**config.mk**
```make
export PLATFORM = ihp-sg13g2
export DESIGN_NAME = seven_seg_rx
export DESIGN_NICKNAME = d
export VERILOG_FILES = /design/src/rtl/seven_seg_pkg.sv /design/src/rtl/seven_seg_decode.sv /design/src/rtl/seven_seg_rx.sv
export SDC_FILE = /design/constraint.sdc
export NUM_CORES = 1
export LEC_CHECK = 0
export BUFFER_PORTS_ARGS = -buffer_cell sg13g2_buf_4
export CORE_MARGIN = 20
export CORE_UTILIZATION = 40
export CTS_CLUSTER_SIZE = 5
export DETAILED_ROUTE_END_ITERATION = 8
export SKIP_LAST_GASP = 1
export SYNTH_ARGS = -nofsm -noshare
export SYNTH_HDL_FRONTEND = slang
export SYNTH_SLANG_ARGS = --single-unit
```
**constraint.sdc**
```tcl
create_clock -name clk -period 1.58 [get_ports clk]
set_input_delay 0.079 -clock clk [delete_from_list [all_inputs] [get_ports clk]]
set_output_delay 0.079 -clock clk [all_outputs]
set_load 0.05 [all_outputs]
```
**src/rtl/seven_seg_pkg.sv**
```systemverilog
// Shared constants for the seven-segment loopback receiver: segment patterns (gfedcba, active-high),
// the hex lookup table and the receiver state encoding.
package seven_seg_pkg;

   localparam logic [6:0] SEG_BLANK = 7'h00;

   localparam logic [6:0] SEG_0 = 7'h3F;
   localparam logic [6:0] SEG_1 = 7'h06;
   localparam logic [6:0] SEG_2 = 7'h5B;
   localparam logic [6:0] SEG_3 = 7'h4F;
   localparam logic [6:0] SEG_4 = 7'h66;
   localparam logic [6:0] SEG_5 = 7'h6D;
   localparam logic [6:0] SEG_6 = 7'h7D;
   localparam logic [6:0] SEG_7 = 7'h07;
   localparam logic [6:0] SEG_8 = 7'h7F;
   localparam logic [6:0] SEG_9 = 7'h6F;
   localparam logic [6:0] SEG_A = 7'h77;
   localparam logic [6:0] SEG_B = 7'h7C;
   localparam logic [6:0] SEG_C = 7'h39;
   localparam logic [6:0] SEG_D = 7'h5E;
   localparam logic [6:0] SEG_E = 7'h79;
   localparam logic [6:0] SEG_F = 7'h71;

   // Entry i is the pattern shown for hex digit i.
   localparam logic [15:0][6:0] SEG_TABLE = {
      SEG_F, SEG_E, SEG_D, SEG_C, SEG_B, SEG_A, SEG_9, SEG_8,
      SEG_7, SEG_6, SEG_5, SEG_4, SEG_3, SEG_2, SEG_1, SEG_0
   };

   typedef enum logic [1:0] {
      SYNC_WAIT = 2'd0,
      HI_NEXT   = 2'd1,
      LO_NEXT   = 2'd2
   } rx_state_e;

endpackage

```
**src/rtl/seven_seg_decode.sv**
```systemverilog
// Combinational reverse lookup of one segment pattern to its hex digit, with legality and blank flags.
module seven_seg_decode
   import seven_seg_pkg::*;
(
   input  logic [6:0] pattern,
   output logic [3:0] hex,
   output logic       legal,
   output logic       blank
);

   always_comb begin
      hex   = 4'h0;
      legal = 1'b0;
      for (int i = 0; i < 16; i++) begin
         if (pattern == SEG_TABLE[i]) begin
            hex   = 4'(i);
            legal = 1'b1;
         end
      end
   end

   assign blank = (pattern == SEG_BLANK);

endmodule

```
**src/rtl/seven_seg_rx.sv**
```systemverilog
// Loopback receiver for the multiplexed seven-segment link: rebuilds {upper,lower} digit pairs from
// strobed samples, decodes them, and polices strobe spacing.
module seven_seg_rx
   import seven_seg_pkg::*;
#(
   parameter int FREQ  = 1000,
   parameter int CBITS = 10,
   parameter int SLACK = 16
)(
   input  logic        clk,
   input  logic        rst,
   input  logic [6:0]  segment,
   input  logic        sig,
   output logic        pair_valid,
   output logic [13:0] both7seg_o,
   output logic [3:0]  hi_hex,
   output logic [3:0]  lo_hex,
   output logic        hi_blank,
   output logic        lo_blank,
   output logic        bad_pat,
   output logic        sync_lost,
   output logic        early_err,
   output logic        locked,
   output logic [7:0]  err_cnt
);

   localparam int GW = CBITS + 1;
   localparam logic [GW-1:0] LATE_LIM  = GW'(FREQ + 1 + SLACK);
   // gap_cnt+1 < FREQ+1-SLACK rewritten as gap_cnt < FREQ-SLACK to avoid a widened adder.
   localparam logic [GW-1:0] EARLY_LIM = GW'(FREQ - SLACK);

   rx_state_e     state;
   logic [GW-1:0] gap_cnt;
   logic [6:0]    cap_hi;
   logic [6:0]    cap_lo;
   logic          hi_fresh;
   logic          lo_fresh;

   logic [3:0] dec_hi_hex, dec_lo_hex;
   logic       dec_hi_legal, dec_lo_legal, dec_hi_blank, dec_lo_blank;

   seven_seg_decode u_dec_hi (
      .pattern (cap_hi),
      .hex     (dec_hi_hex),
      .legal   (dec_hi_legal),
      .blank   (dec_hi_blank)
   );

   seven_seg_decode u_dec_lo (
      .pattern (cap_lo),
      .hex     (dec_lo_hex),
      .legal   (dec_lo_legal),
      .blank   (dec_lo_blank)
   );

   logic checking, timeout, too_early, bad_next, err_any;

   // Timeout has priority, so a strobe arriving on the timeout cycle is ignored.
   assign checking  = (state != SYNC_WAIT);
   assign timeout   = checking && (gap_cnt >= LATE_LIM);
   assign too_early = checking && sig && !timeout && (gap_cnt < EARLY_LIM);
   assign bad_next  = (hi_fresh && !dec_hi_legal && !dec_hi_blank) ||
                      (lo_fresh && !dec_lo_legal && !dec_lo_blank);
   assign err_any   = bad_next || timeout || too_early;

   always_ff @(posedge clk) begin
      if (rst) begin
         state      <= SYNC_WAIT;
         gap_cnt    <= '0;
         cap_hi     <= '0;
         cap_lo     <= '0;
         hi_fresh   <= 1'b0;
         lo_fresh   <= 1'b0;
         pair_valid <= 1'b0;
         both7seg_o <= '0;
         hi_hex     <= '0;
         lo_hex     <= '0;
         hi_blank   <= 1'b0;
         lo_blank   <= 1'b0;
         bad_pat    <= 1'b0;
         sync_lost  <= 1'b0;
         early_err  <= 1'b0;
         locked     <= 1'b0;
         err_cnt    <= '0;
      end else begin
         if (sig)
            gap_cnt <= '0;
         else if (gap_cnt != '1)
            gap_cnt <= gap_cnt + GW'(1);

         hi_fresh   <= 1'b0;
         lo_fresh   <= 1'b0;
         pair_valid <= lo_fresh;
         bad_pat    <= bad_next;
         sync_lost  <= timeout;
         early_err  <= too_early;

         if (err_any && err_cnt != 8'hFF)
            err_cnt <= err_cnt + 8'd1;

         // Outputs refresh one cycle after the lower capture, from the registered pair.
         if (lo_fresh) begin
            both7seg_o <= {cap_hi, cap_lo};
            hi_hex     <= dec_hi_hex;
            lo_hex     <= dec_lo_hex;
            hi_blank   <= dec_hi_blank;
            lo_blank   <= dec_lo_blank;
         end

         unique case (state)
            SYNC_WAIT: begin
               if (sig) begin
                  cap_hi   <= segment;
                  hi_fresh <= 1'b1;
                  state    <= LO_NEXT;
                  locked   <= 1'b1;
               end
            end
            HI_NEXT, LO_NEXT: begin
               if (timeout || too_early) begin
                  cap_hi <= '0;
                  state  <= SYNC_WAIT;
                  locked <= 1'b0;
               end else if (sig) begin
                  if (state == HI_NEXT) begin
                     cap_hi   <= segment;
                     hi_fresh <= 1'b1;
                     state    <= LO_NEXT;
                  end else begin
                     cap_lo   <= segment;
                     lo_fresh <= 1'b1;
                     state    <= HI_NEXT;
                  end
               end
            end
            default: begin
               state  <= SYNC_WAIT;
               locked <= 1'b0;
            end
         endcase
      end
   end

endmodule

```
==> results.sh, run 1 <==
export IMPL_dr_wl_metal4_um=252
export IMPL_grt_max_degree=17
export IMPL_wl_metal2_mm=7.285
export IMPL_finalHoldViolCount=0
export IMPL_grt_pass1_wl_mm=20.60
export IMPL_fin_tns_setup_ps=0
export IMPL_ys_flop_type="dfrbpq_1"
export IMPL_fin_crit_sh_pct=96.10
export IMPL_slew_viol_final=0
export IMPL_cts_path_max_buffers=2
export IMPL_fin_nets=617
export IMPL_drv_cap=0
export IMPL_syn_avg_cell_area_um2=15.52
export IMPL_cpMostUsedCell="a221oi_1"
export IMPL_ant_nets=0
export IMPL_drt_total_wl_mm=12.83
export IMPL_final_cell_area_mm2=0.008691
export IMPL_crit_chain="buf_8 -> nand3b_1 -> o21ai_1 -> a221oi_1 -> and3_1 -> a221oi_1 -> buf_1 -> nor4_1 -> mux2_1"
export IMPL_first_pass_iters=4
export IMPL_vias=3323
export IMPL_antenna_diode_count=0
export IMPL_wl_per_cell_um=20.73
export IMPL_gr_usage_all_layers_pct=6.308
export IMPL_synth_cell_types=37
export IMPL_h_tree_depth=4
export IMPL_path_buf_inv=2
export IMPL_dp_slack_ps=4.103
export IMPL_holdPathStages=3
export IMPL_ff2ff_path_depth=9
export IMPL_clock_latency_ps=340
export IMPL_worstPathRequired_ps=1810
export IMPL_power_leakage_nw=503.2
export IMPL_hp_class="in -> reg"
export IMPL_viasPerCell=5.368
export IMPL_die_h_um=168.9
export IMPL_wl_metal3_mm=5.293
export IMPL_worstMarginPinSlew_ps=306.6
export IMPL_port_buffers=46
export IMPL_violations="fanout limit"
export IMPL_ios=47
export IMPL_globalRouteOverflowTotal=0
export IMPL_endpoint_kind="register"
export IMPL_grt_pass1_vias=3408
export IMPL_drv_fanout=1
export IMPL_yosysSeqAreaShare_pct=48.68
export IMPL_crit_arrival_ps=1740
export IMPL_cp_depth=9
export IMPL_drive_gt1_share_pct=15.35
export IMPL_syn_area_mm2=0.006643
export IMPL_most_common_layout_cells="tiehi (66), nand2_1 (58), buf_1 (57)"
export IMPL_place_gp_congestion=0.4887
export IMPL_syn_inst=428
export IMPL_ir_drop_mv=8.134
export IMPL_clkTransAtPathRegs_ps=30
export IMPL_cts_root_buf="buf_4"
export IMPL_rows=33
export IMPL_antenna_found_initial=0
export IMPL_start_kind="register"
export IMPL_die_w_um=168.9
export IMPL_die_area_mm2=0.02852
export IMPL_syn_to_final_growth_pct=30.84
export IMPL_min_period_ps=1518
export IMPL_rsz0062_at_grt="yes"
export IMPL_p_per_area_mw_per_mm2=459.0
export IMPL_final_setup_viol_count=0
export IMPL_hpwl_mm=9.768
export IMPL_p_total_mw=3.989
export IMPL_whs_ps=287.7
export IMPL_path_max_fanout=7
export IMPL_cts_buffers=17
export IMPL_cpLargestDelayFamily="simple AND/OR/NAND/NOR gates"
export IMPL_ys_warn_count=1
export IMPL_core_area_mm2=0.01605
export IMPL_drcViolationCount=0
export IMPL_n_tap_cell=0
export IMPL_clock_fmax_mhz=658.6
export IMPL_fin_skew_ps=7.580
export IMPL_status="complete, but fails checks"
export IMPL_setup_ws_ps=61.55
export IMPL_initial_core_util_pct=41.40
export IMPL_relSlewSlack_pct=87.77
export IMPL_criticalPathCategory="reg -> reg"
export IMPL_slowest_stage="dfrbpq_2"
export IMPL_cts_sinks=66
export IMPL_drtIter0Drc=198
export IMPL_synth_seq_cells=66
export IMPL_cts_tree="done"
export IMPL_final_common_cell="tiehi"
export IMPL_critical_path_max_stage_delay_ps=240
export IMPL_placed_cell_area_mm2=0.007962
## stage by stage
step                util [%]  cells
floorplan                  -    493
global placement       49.62    573
finish                 54.16    619
global route           54.16    619
CTS                    53.60    615
detailed placement     49.62    573
## flip-flops by register name, indices dropped and copies added, names as in the netlist
| name | count |
|---|---|
| lo_hex | 4 |
| lo_fresh | 1 |
| gap_cnt | 11 |
| state | 2 |
| locked | 1 |
| pair_valid | 1 |
| early_err | 1 |
| hi_hex | 4 |
| hi_fresh | 1 |
| err_cnt | 8 |
| both7seg_o | 14 |
| cap_lo | 7 |
| hi_blank | 1 |
| bad_pat | 1 |
| sync_lost | 1 |
| cap_hi | 7 |
| lo_blank | 1 |
## per-layer routing
metal | share of wire, % | GRT usage [%] | vias to the layer above
Metal1 | - | - | 1813
Metal2 | 57 | 16.76 | 1457
Metal3 | 41 | 9.370 | 53
Metal4 | 2.0 | 0 | 0
Metal5 | 0 | 0 | -
## timing repair
item                                   4_1_cts  5_1_grt
endpoints found under the hold margin       12        0
gates resized for setup                      0       19
hold buffers                                10        0
setup endpoints to repair                    2        7
setup buffers                                1        4
pin swaps                                    1        7
## Yosys cell counts, drive strengths merged, types with 10 or more instances
library cell  number  share of area (%)
nor2              46                5.0
dfrbpq            66                 49
nand3             11                1.5
o21ai             26                3.6
mux2              10                2.8
buf               29                4.5
nor4              10                1.8
and2              15                2.0
nor3              19                2.8
inv               17                1.4
nor2b             12                1.6
nand2             60                6.7
a21oi             44                6.1
## cell families after synthesis
kind of cell / synth area share [%]
flip-flops: 48.68
XOR/XNOR: 2.185
AO/OA/AOI/OAI: 11.47
other: 0.1093
multiplexers: 2.759
buffers and inverters: 5.846
AND/OR/NAND/NOR: 28.95
## tightest hold or removal path, stage by stage
cell	delay, ps
dlygate4sd3_1	350
buf_4	110
nor3_1	50
## path summary, 6_finish.rpt
kind | from | endpoint | slack (ps)
max | cap_lo[1] | err_cnt[3] | 60
min | rst | sync_lost | 290
max reg2reg | cap_lo[1] | err_cnt[3] | 60
min reg2reg | both7seg_o[0] | both7seg_o[0] | 300
## where the power goes
| part | total [mW] | switching [mW] | internal, mW |
|---|---|---|---|
| Clock | 1.30 | 0.514 | 0.790 |
| Sequential | 2.35 | 0.0332 | 2.32 |
| Combinational | 0.330 | 0.184 | 0.146 |
| Total | 3.99 | 0.731 | 3.26 |
## layout make-up
cell class	count	area, um^2
fill	924	7356
timing repair buffer	124	1375
tie	66	479.0
sequential	66	3251
multi-input combinational	315	3025
inverter	17	92.53
clock buffer	17	391.9
clock inverter	14	76.20
Note: power is estimated with default switching activity, not from simulation.
==> run 2: changes to the inputs <==
Settings changed: SYNTH_HIERARCHICAL set to 1.
==> run 2 against run 1 <==
  * The run ends with fanout limit, setup timing unresolved
  * Highest routed layer is now Metal5
  * Utilization down 0.63 points
  * Wire length is 5.2% higher
  * Critical endpoint is now lo_hex[1]
  * Largest power group unchanged
  * Critical path depth up 5
==> results.sh, run 2 <==
export IMPL_status="complete, but fails checks"
export IMPL_violations="fanout limit, setup timing"
export IMPL_grt_pass1_wl_mm=21.27
export IMPL_fin_cells=639
export IMPL_start_kind="register"
export IMPL_fin_crit_sh_pct=100.2
export IMPL_final_cell_area_mm2=0.009016
export IMPL_cts_tree="done"
export IMPL_antenna_diode_count=0
export IMPL_grt_pass1_vias=3528
export IMPL_drv_fanout=1
export IMPL_cpMostUsedCell="buf_1"
export IMPL_ios=47
export IMPL_syn_inst=438
export IMPL_dp_cells=580
export IMPL_setup_ws_ps=-3.825
export IMPL_final_setup_viol_count=1
export IMPL_place_gp_congestion=0.4955
export IMPL_whs_ps=304.5
export IMPL_cts_path_max_buffers=2
export IMPL_die_w_um=171.7
export IMPL_drcViolationCount=0
export IMPL_path_max_fanout=4
export IMPL_viasPerCell=5.543
export IMPL_relSlewSlack_pct=85.54
export IMPL_worstMarginPinSlew_ps=362.5
export IMPL_netlist_top_cells_count="dfrbpq_1 (66), nand2_1 (44), a21oi_1 (40), nand2b_1 (38), nor2_1 (29)"
export IMPL_n_tap_cell=0
export IMPL_p_total_mw=3.975
export IMPL_cts_buffers=17
export IMPL_drtIter0Drc=244
export IMPL_p_per_area_mw_per_mm2=440.9
export IMPL_yosysMostFrequentCell="dfrbpq_1"
export IMPL_syn_area_mm2=0.006935
export IMPL_die_h_um=171.7
export IMPL_core_area_mm2=0.01684
export IMPL_ir_drop_mv=9.600
export IMPL_power_leakage_nw=533.1
export IMPL_syn_avg_cell_area_um2=15.83
export IMPL_drt_total_wl_mm=13.50
export IMPL_fin_nets=637
export IMPL_gr_usage_all_layers_pct=6.329
export IMPL_vias=3542
export IMPL_yosys_area_top_type="dfrbpq_1"
export IMPL_final_common_cell="tiehi"
export IMPL_drive_gt1_share_pct=17.37
export IMPL_wl_metal2_mm=7.318
export IMPL_finalHoldViolCount=0
export IMPL_largest_reg_flops=14
export IMPL_wl_metal3_mm=5.720
export IMPL_syn_to_final_growth_pct=30.01
export IMPL_cts_sinks=66
export IMPL_initial_core_util_pct=41.18
export IMPL_endpoint_kind="register"
export IMPL_reg_largest_list="both7seg_o (14), gap_cnt (11), err_cnt (8)"
export IMPL_port_buffers=46
export IMPL_ys_flop_type="dfrbpq_1"
export IMPL_first_pass_iters=4
export IMPL_ys_top_cells_by_area="dfrbpq_1 (47%), a21oi_1 (5.2%), nand2b_1 (5.0%)"
export IMPL_grt_max_degree=17
export IMPL_crit_chain="nor2b_2 -> nand4_1 -> buf_1 -> buf_1 -> buf_1 -> buf_1 -> buf_1 -> buf_1 -> buf_1 -> buf_1 -> buf_1 -> nand3_1 -> nand2_1 -> a21oi_1"
export IMPL_clock_latency_ps=330
export IMPL_crit_arrival_ps=1790
export IMPL_hp_class="reg -> reg"
export IMPL_wl_per_cell_um=21.13
export IMPL_die_area_mm2=0.02947
export IMPL_top_layer="Metal5"
export IMPL_cpLargestDelayFamily="buffers and inverters"
export IMPL_h_tree_depth=4
export IMPL_clock_fmax_mhz=631.4
export IMPL_clkTransAtPathRegs_ps=30
export IMPL_criticalPathCategory="reg -> reg"
export IMPL_rrSetupSlack_ps=-4
export IMPL_slowest_stage="dfrbpq_1"
export IMPL_yosysSeqAreaShare_pct=46.63
export IMPL_globalRouteOverflowTotal=0
export IMPL_min_period_ps=1584
export IMPL_synth_cell_types=35
export IMPL_placed_cell_area_mm2=0.008183
export IMPL_dr_wl_metal4_um=458
export IMPL_drv_cap=0
export IMPL_regMostFlops="both7seg_o"
export IMPL_rows=34
export IMPL_path_buf_inv=9
export IMPL_slew_viol_final=0
export IMPL_ys_warn_count=5
export IMPL_worstPathRequired_ps=1780
export IMPL_ant_nets=0
export IMPL_fin_skew_ps=4.267
export IMPL_critical_path_max_stage_delay_ps=220
export IMPL_hpwl_mm=10.02
export IMPL_antenna_found_initial=0
export IMPL_yosysTopAreaCellShare_pct=46.63
export IMPL_synth_seq_cells=66
export IMPL_most_common_layout_cells="tiehi (66), buf_1 (59), dfrbpq_1 (56)"
export IMPL_cts_root_buf="buf_4"
-- run 2: cell types whose count changed after synthesis, moves of 8 or more --
cell / change
nand2_1: -14
nor3_1: -12
nor2b_1: +9
nor2_1: -17
and2_1: +12
nand2b_1: +31
o21ai_1: -9
nand3_1: +8
-- run 2: worst reg2reg max path: stages (launching register included) --
cell	delay, ps
dfrbpq_1	220
nor2b_2	150
nand4_1	190
buf_1	130
buf_1	80
buf_1	70
buf_1	70
buf_1	70
buf_1	70
buf_1	80
buf_1	70
buf_1	60
nand3_1	50
nand2_1	70
a21oi_1	70
-- run 2: worst paths after layout --
check	from	endpoint	cells after the start
worst min-delay path	lo_hex[2]	lo_hex[2]	2
worst max-delay path	cap_lo[1]	lo_hex[1]	14
worst max register to register	cap_lo[1]	lo_hex[1]	14
worst min register to register	lo_hex[2]	lo_hex[2]	2
-- run 2: power breakdown --
part,internal (mW),switching (mW),total (mW)
registers,2.31,0.0332,2.35
clock network,0.789,0.509,1.30
logic,0.148,0.181,0.330
-- run 2: cell families (layout without fill, tap and decap cells) --
group / after synthesis / in the layout / share of synthesized area [%]
and+or+nand+nor: 225 / 225 / 29.52
AOI/OAI and AO/OA: 88 / 88 / 13.18
DFF: 66 / 66 / 46.63
buffers and inverters: 39 / 175 / 5.940
muxes: 12 / 12 / 3.166
xor gates and xnor gates: 7 / 7 / 1.465
other: 1 / 66 / 0.1047
-- run 2: area by class of cell --
type / count / area, um^2
fillers: 983 / 7826
flip-flops and latches: 66 / 3251
multi-input cells: 332 / 3311
clock inverters: 14 / 76.20
tie cells: 66 / 479.0
repair buffers: 130 / 1430
clock buffers: 17 / 391.9
inverters: 14 / 76.20
-- run 2: routing by layer --
| layer | global-route usage (%) | up-vias |
|---|---|---|
| Metal2 | 16.31 | 1580 |
| Metal1 | - | 1878 |
| Metal4 | 0 | 2 |
| Metal5 | 0 | - |
| Metal3 | 9.770 | 82 |
-- run 2: per-stage QoR --
step | setup TNS [ps] | setup WS, ps | util (%)
finish | -3.825 | -3.825 | 53.53
global route | -110.9 | -95.66 | 53.53
floorplan | 0 | 228.4 | -
global placement | 0 | 42.22 | 48.59
detailed placement | 0 | 5.958 | 48.59
CTS | 0 | 12.76 | 52.26
-- run 2: timing repair --
action,4_1_cts,5_1_grt
setup buffers,0,19
endpoints found under the hold margin,15,0
endpoints found under the setup margin,1,8
gates resized for setup,1,23
pin swaps,1,5
hold buffers,9,0
==> run 3: changes to the inputs <==
Clock period 1.58 ns to 1.85 ns, I/O delays scaled along.
==> run 3 against run 2 <==
  * The run ends with fanout limit unresolved
  * Setup slack improved by 160 ps
  * Critical endpoint is now err_cnt[6]
  * Final cell count down 6.3%
  * Critical path depth is 5 lower
  * Die area stayed put
  * Combinational power fell by 23%
  * Design area decreased by 4.3%
  * Register-to-register slack improved by 160 ps
  * Clock skew grew 1.9 ps
  * Count of clock-buffer cells in the layout did not move
  * Via count fell by 6.3%
  * First-iteration DRC count is 5.3% lower
==> results.sh, run 3 (same netlist as run 2, synthesis figures left out) <==
export IMPL_final_setup_viol_count=0
export IMPL_worstMarginPinSlew_ps=409.9
export IMPL_wl_per_cell_um=20.80
export IMPL_clock_fmax_mhz=591.6
export IMPL_regMostFlops="both7seg_o"
export IMPL_path_max_fanout=8
export IMPL_use_metal3_pct=9.049
export IMPL_place_gp_congestion=0.4883
export IMPL_gr_usage_all_layers_pct=6.005
export IMPL_wl_metal3_mm=5.353
export IMPL_cts_path_max_buffers=2
export IMPL_grt_busiest_layer="Metal2"
export IMPL_reg_largest_list="both7seg_o (14), gap_cnt (11), err_cnt (8)"
export IMPL_metal4_usage_pct=0.03136
export IMPL_slew_viol_final=0
export IMPL_cts_root_buf="buf_4"
export IMPL_worstPathRequired_ps=2030
export IMPL_antenna_found_initial=0
export IMPL_wl_metal2_mm=6.779
export IMPL_p_per_area_mw_per_mm2=389.0
export IMPL_drv_fanout=1
export IMPL_drt_total_wl_mm=12.46
export IMPL_hp_class="in -> reg"
export IMPL_antenna_diode_count=0
export IMPL_die_h_um=171.7
export IMPL_ant_nets=0
export IMPL_die_area_mm2=0.02947
export IMPL_grt_max_degree=17
export IMPL_die_w_um=171.7
export IMPL_holdBufCountCts=9
export IMPL_holdPathStages=3
export IMPL_drtIter0Drc=231
export IMPL_crit_arrival_ps=1870
export IMPL_slowest_stage="dfrbpq_1"
export IMPL_core_area_mm2=0.01684
export IMPL_ir_drop_mv=7.917
export IMPL_hpwl_mm=9.553
export IMPL_finalHoldViolCount=0
export IMPL_syn_to_final_growth_pct=24.41
export IMPL_port_buffers=46
export IMPL_ff2ff_path_depth=9
export IMPL_gr_usage_metal2_pct=15.73
export IMPL_min_period_ps=1690
export IMPL_dp_slack_ps=174.9
export IMPL_cts_tree="done"
export IMPL_criticalPathCategory="reg -> reg"
export IMPL_cts_resized=0
export IMPL_h_tree_depth=4
export IMPL_initial_core_util_pct=41.18
export IMPL_p_total_mw=3.356
export IMPL_clkTransAtPathRegs_ps=30
export IMPL_first_pass_iters=4
export IMPL_fin_nets=597
export IMPL_grt_pass1_vias=3364
export IMPL_grt_pass1_wl_mm=20.56
export IMPL_start_kind="register"
export IMPL_status="complete, but fails checks"
export IMPL_fin_tns_setup_ps=0
export IMPL_cts_sinks=66
export IMPL_globalRouteOverflowTotal=0
export IMPL_fin_skew_ps=6.209
export IMPL_crit_chain="buf_1 -> nor3_2 -> nand4_1 -> o21ai_1 -> or4_1 -> nor2_1 -> a22oi_1 -> nand2_1 -> a221oi_1"
export IMPL_viasPerCell=5.539
export IMPL_whs_ps=274.2
export IMPL_power_leakage_nw=550.6
export IMPL_rsz0062_at_grt="no"
export IMPL_clock_latency_ps=330
export IMPL_drv_cap=0
export IMPL_rrSetupSlack_ps=160
export IMPL_vias=3318
export IMPL_cts_setup_buffers=0
export IMPL_most_common_layout_cells="dfrbpq_1 (66), tiehi (66), buf_4 (47)"
export IMPL_relSlewSlack_pct=83.65
export IMPL_ios=47
export IMPL_n_tap_cell=0
export IMPL_cts_buffers=17
export IMPL_dr_wl_metal4_um=326
export IMPL_largest_reg_flops=14
export IMPL_critical_path_max_stage_delay_ps=230
export IMPL_rows=34
export IMPL_setup_ws_ps=159.8
export IMPL_violations="fanout limit"
export IMPL_drive_gt1_share_pct=13.52
export IMPL_endpoint_kind="register"
export IMPL_drcViolationCount=0
export IMPL_fin_crit_sh_pct=91.36
[run 3: routing by layer]
metal / up-vias / part of all wire [%]
Metal1: 1793 / -
Metal2: 1459 / 54
Metal5: - / 0
Metal3: 66 / 43
Metal4: 0 / 2.6
[run 3: final cells by class]
cell class / count / area [um^2]
Multi-Input combinational cell: 332 / 3282
Timing Repair Buffer: 90 / 1089
Inverter: 14 / 76.20
Tie cell: 66 / 479.0
Sequential cell: 66 / 3233
Clock inverter: 14 / 76.20
Clock buffer: 17 / 391.9
Fill cell: 1011 / 8214
[run 3: report_power, final]
group | total (mW) | internal, mW | switching (mW)
sequential | 2.00 | 1.97 | 0.0297
combinational | 0.253 | 0.111 | 0.142
clock | 1.10 | 0.673 | 0.427
[run 3: metrics by stage]
step,utilization [%],area [um^2],std cells
4_1_cts,51.23,8627,599
3_5_place_dp,47.58,8012,559
5_1_grt,51.23,8627,599
2_1_floorplan,-,7406,503
3_3_place_gp,47.58,8012,559
6_report,51.23,8627,599
[run 3: path summary, 6_finish.rpt]
check / from / to
setup reg to reg: cap_hi[3] / err_cnt[6]
hold / removal: rst / early_err
setup / recovery: cap_hi[3] / err_cnt[6]
hold reg to reg: hi_hex[3] / hi_hex[3]
[run 3: worst max-delay path, delay by kind of cell (launching register included)]
| kind | cells | cell delay (ps) |
|---|---|---|
| flops | 1 | 230 |
| buf+inv | 1 | 160 |
| compound gates | 3 | 470 |
| simple gates | 5 | 690 |
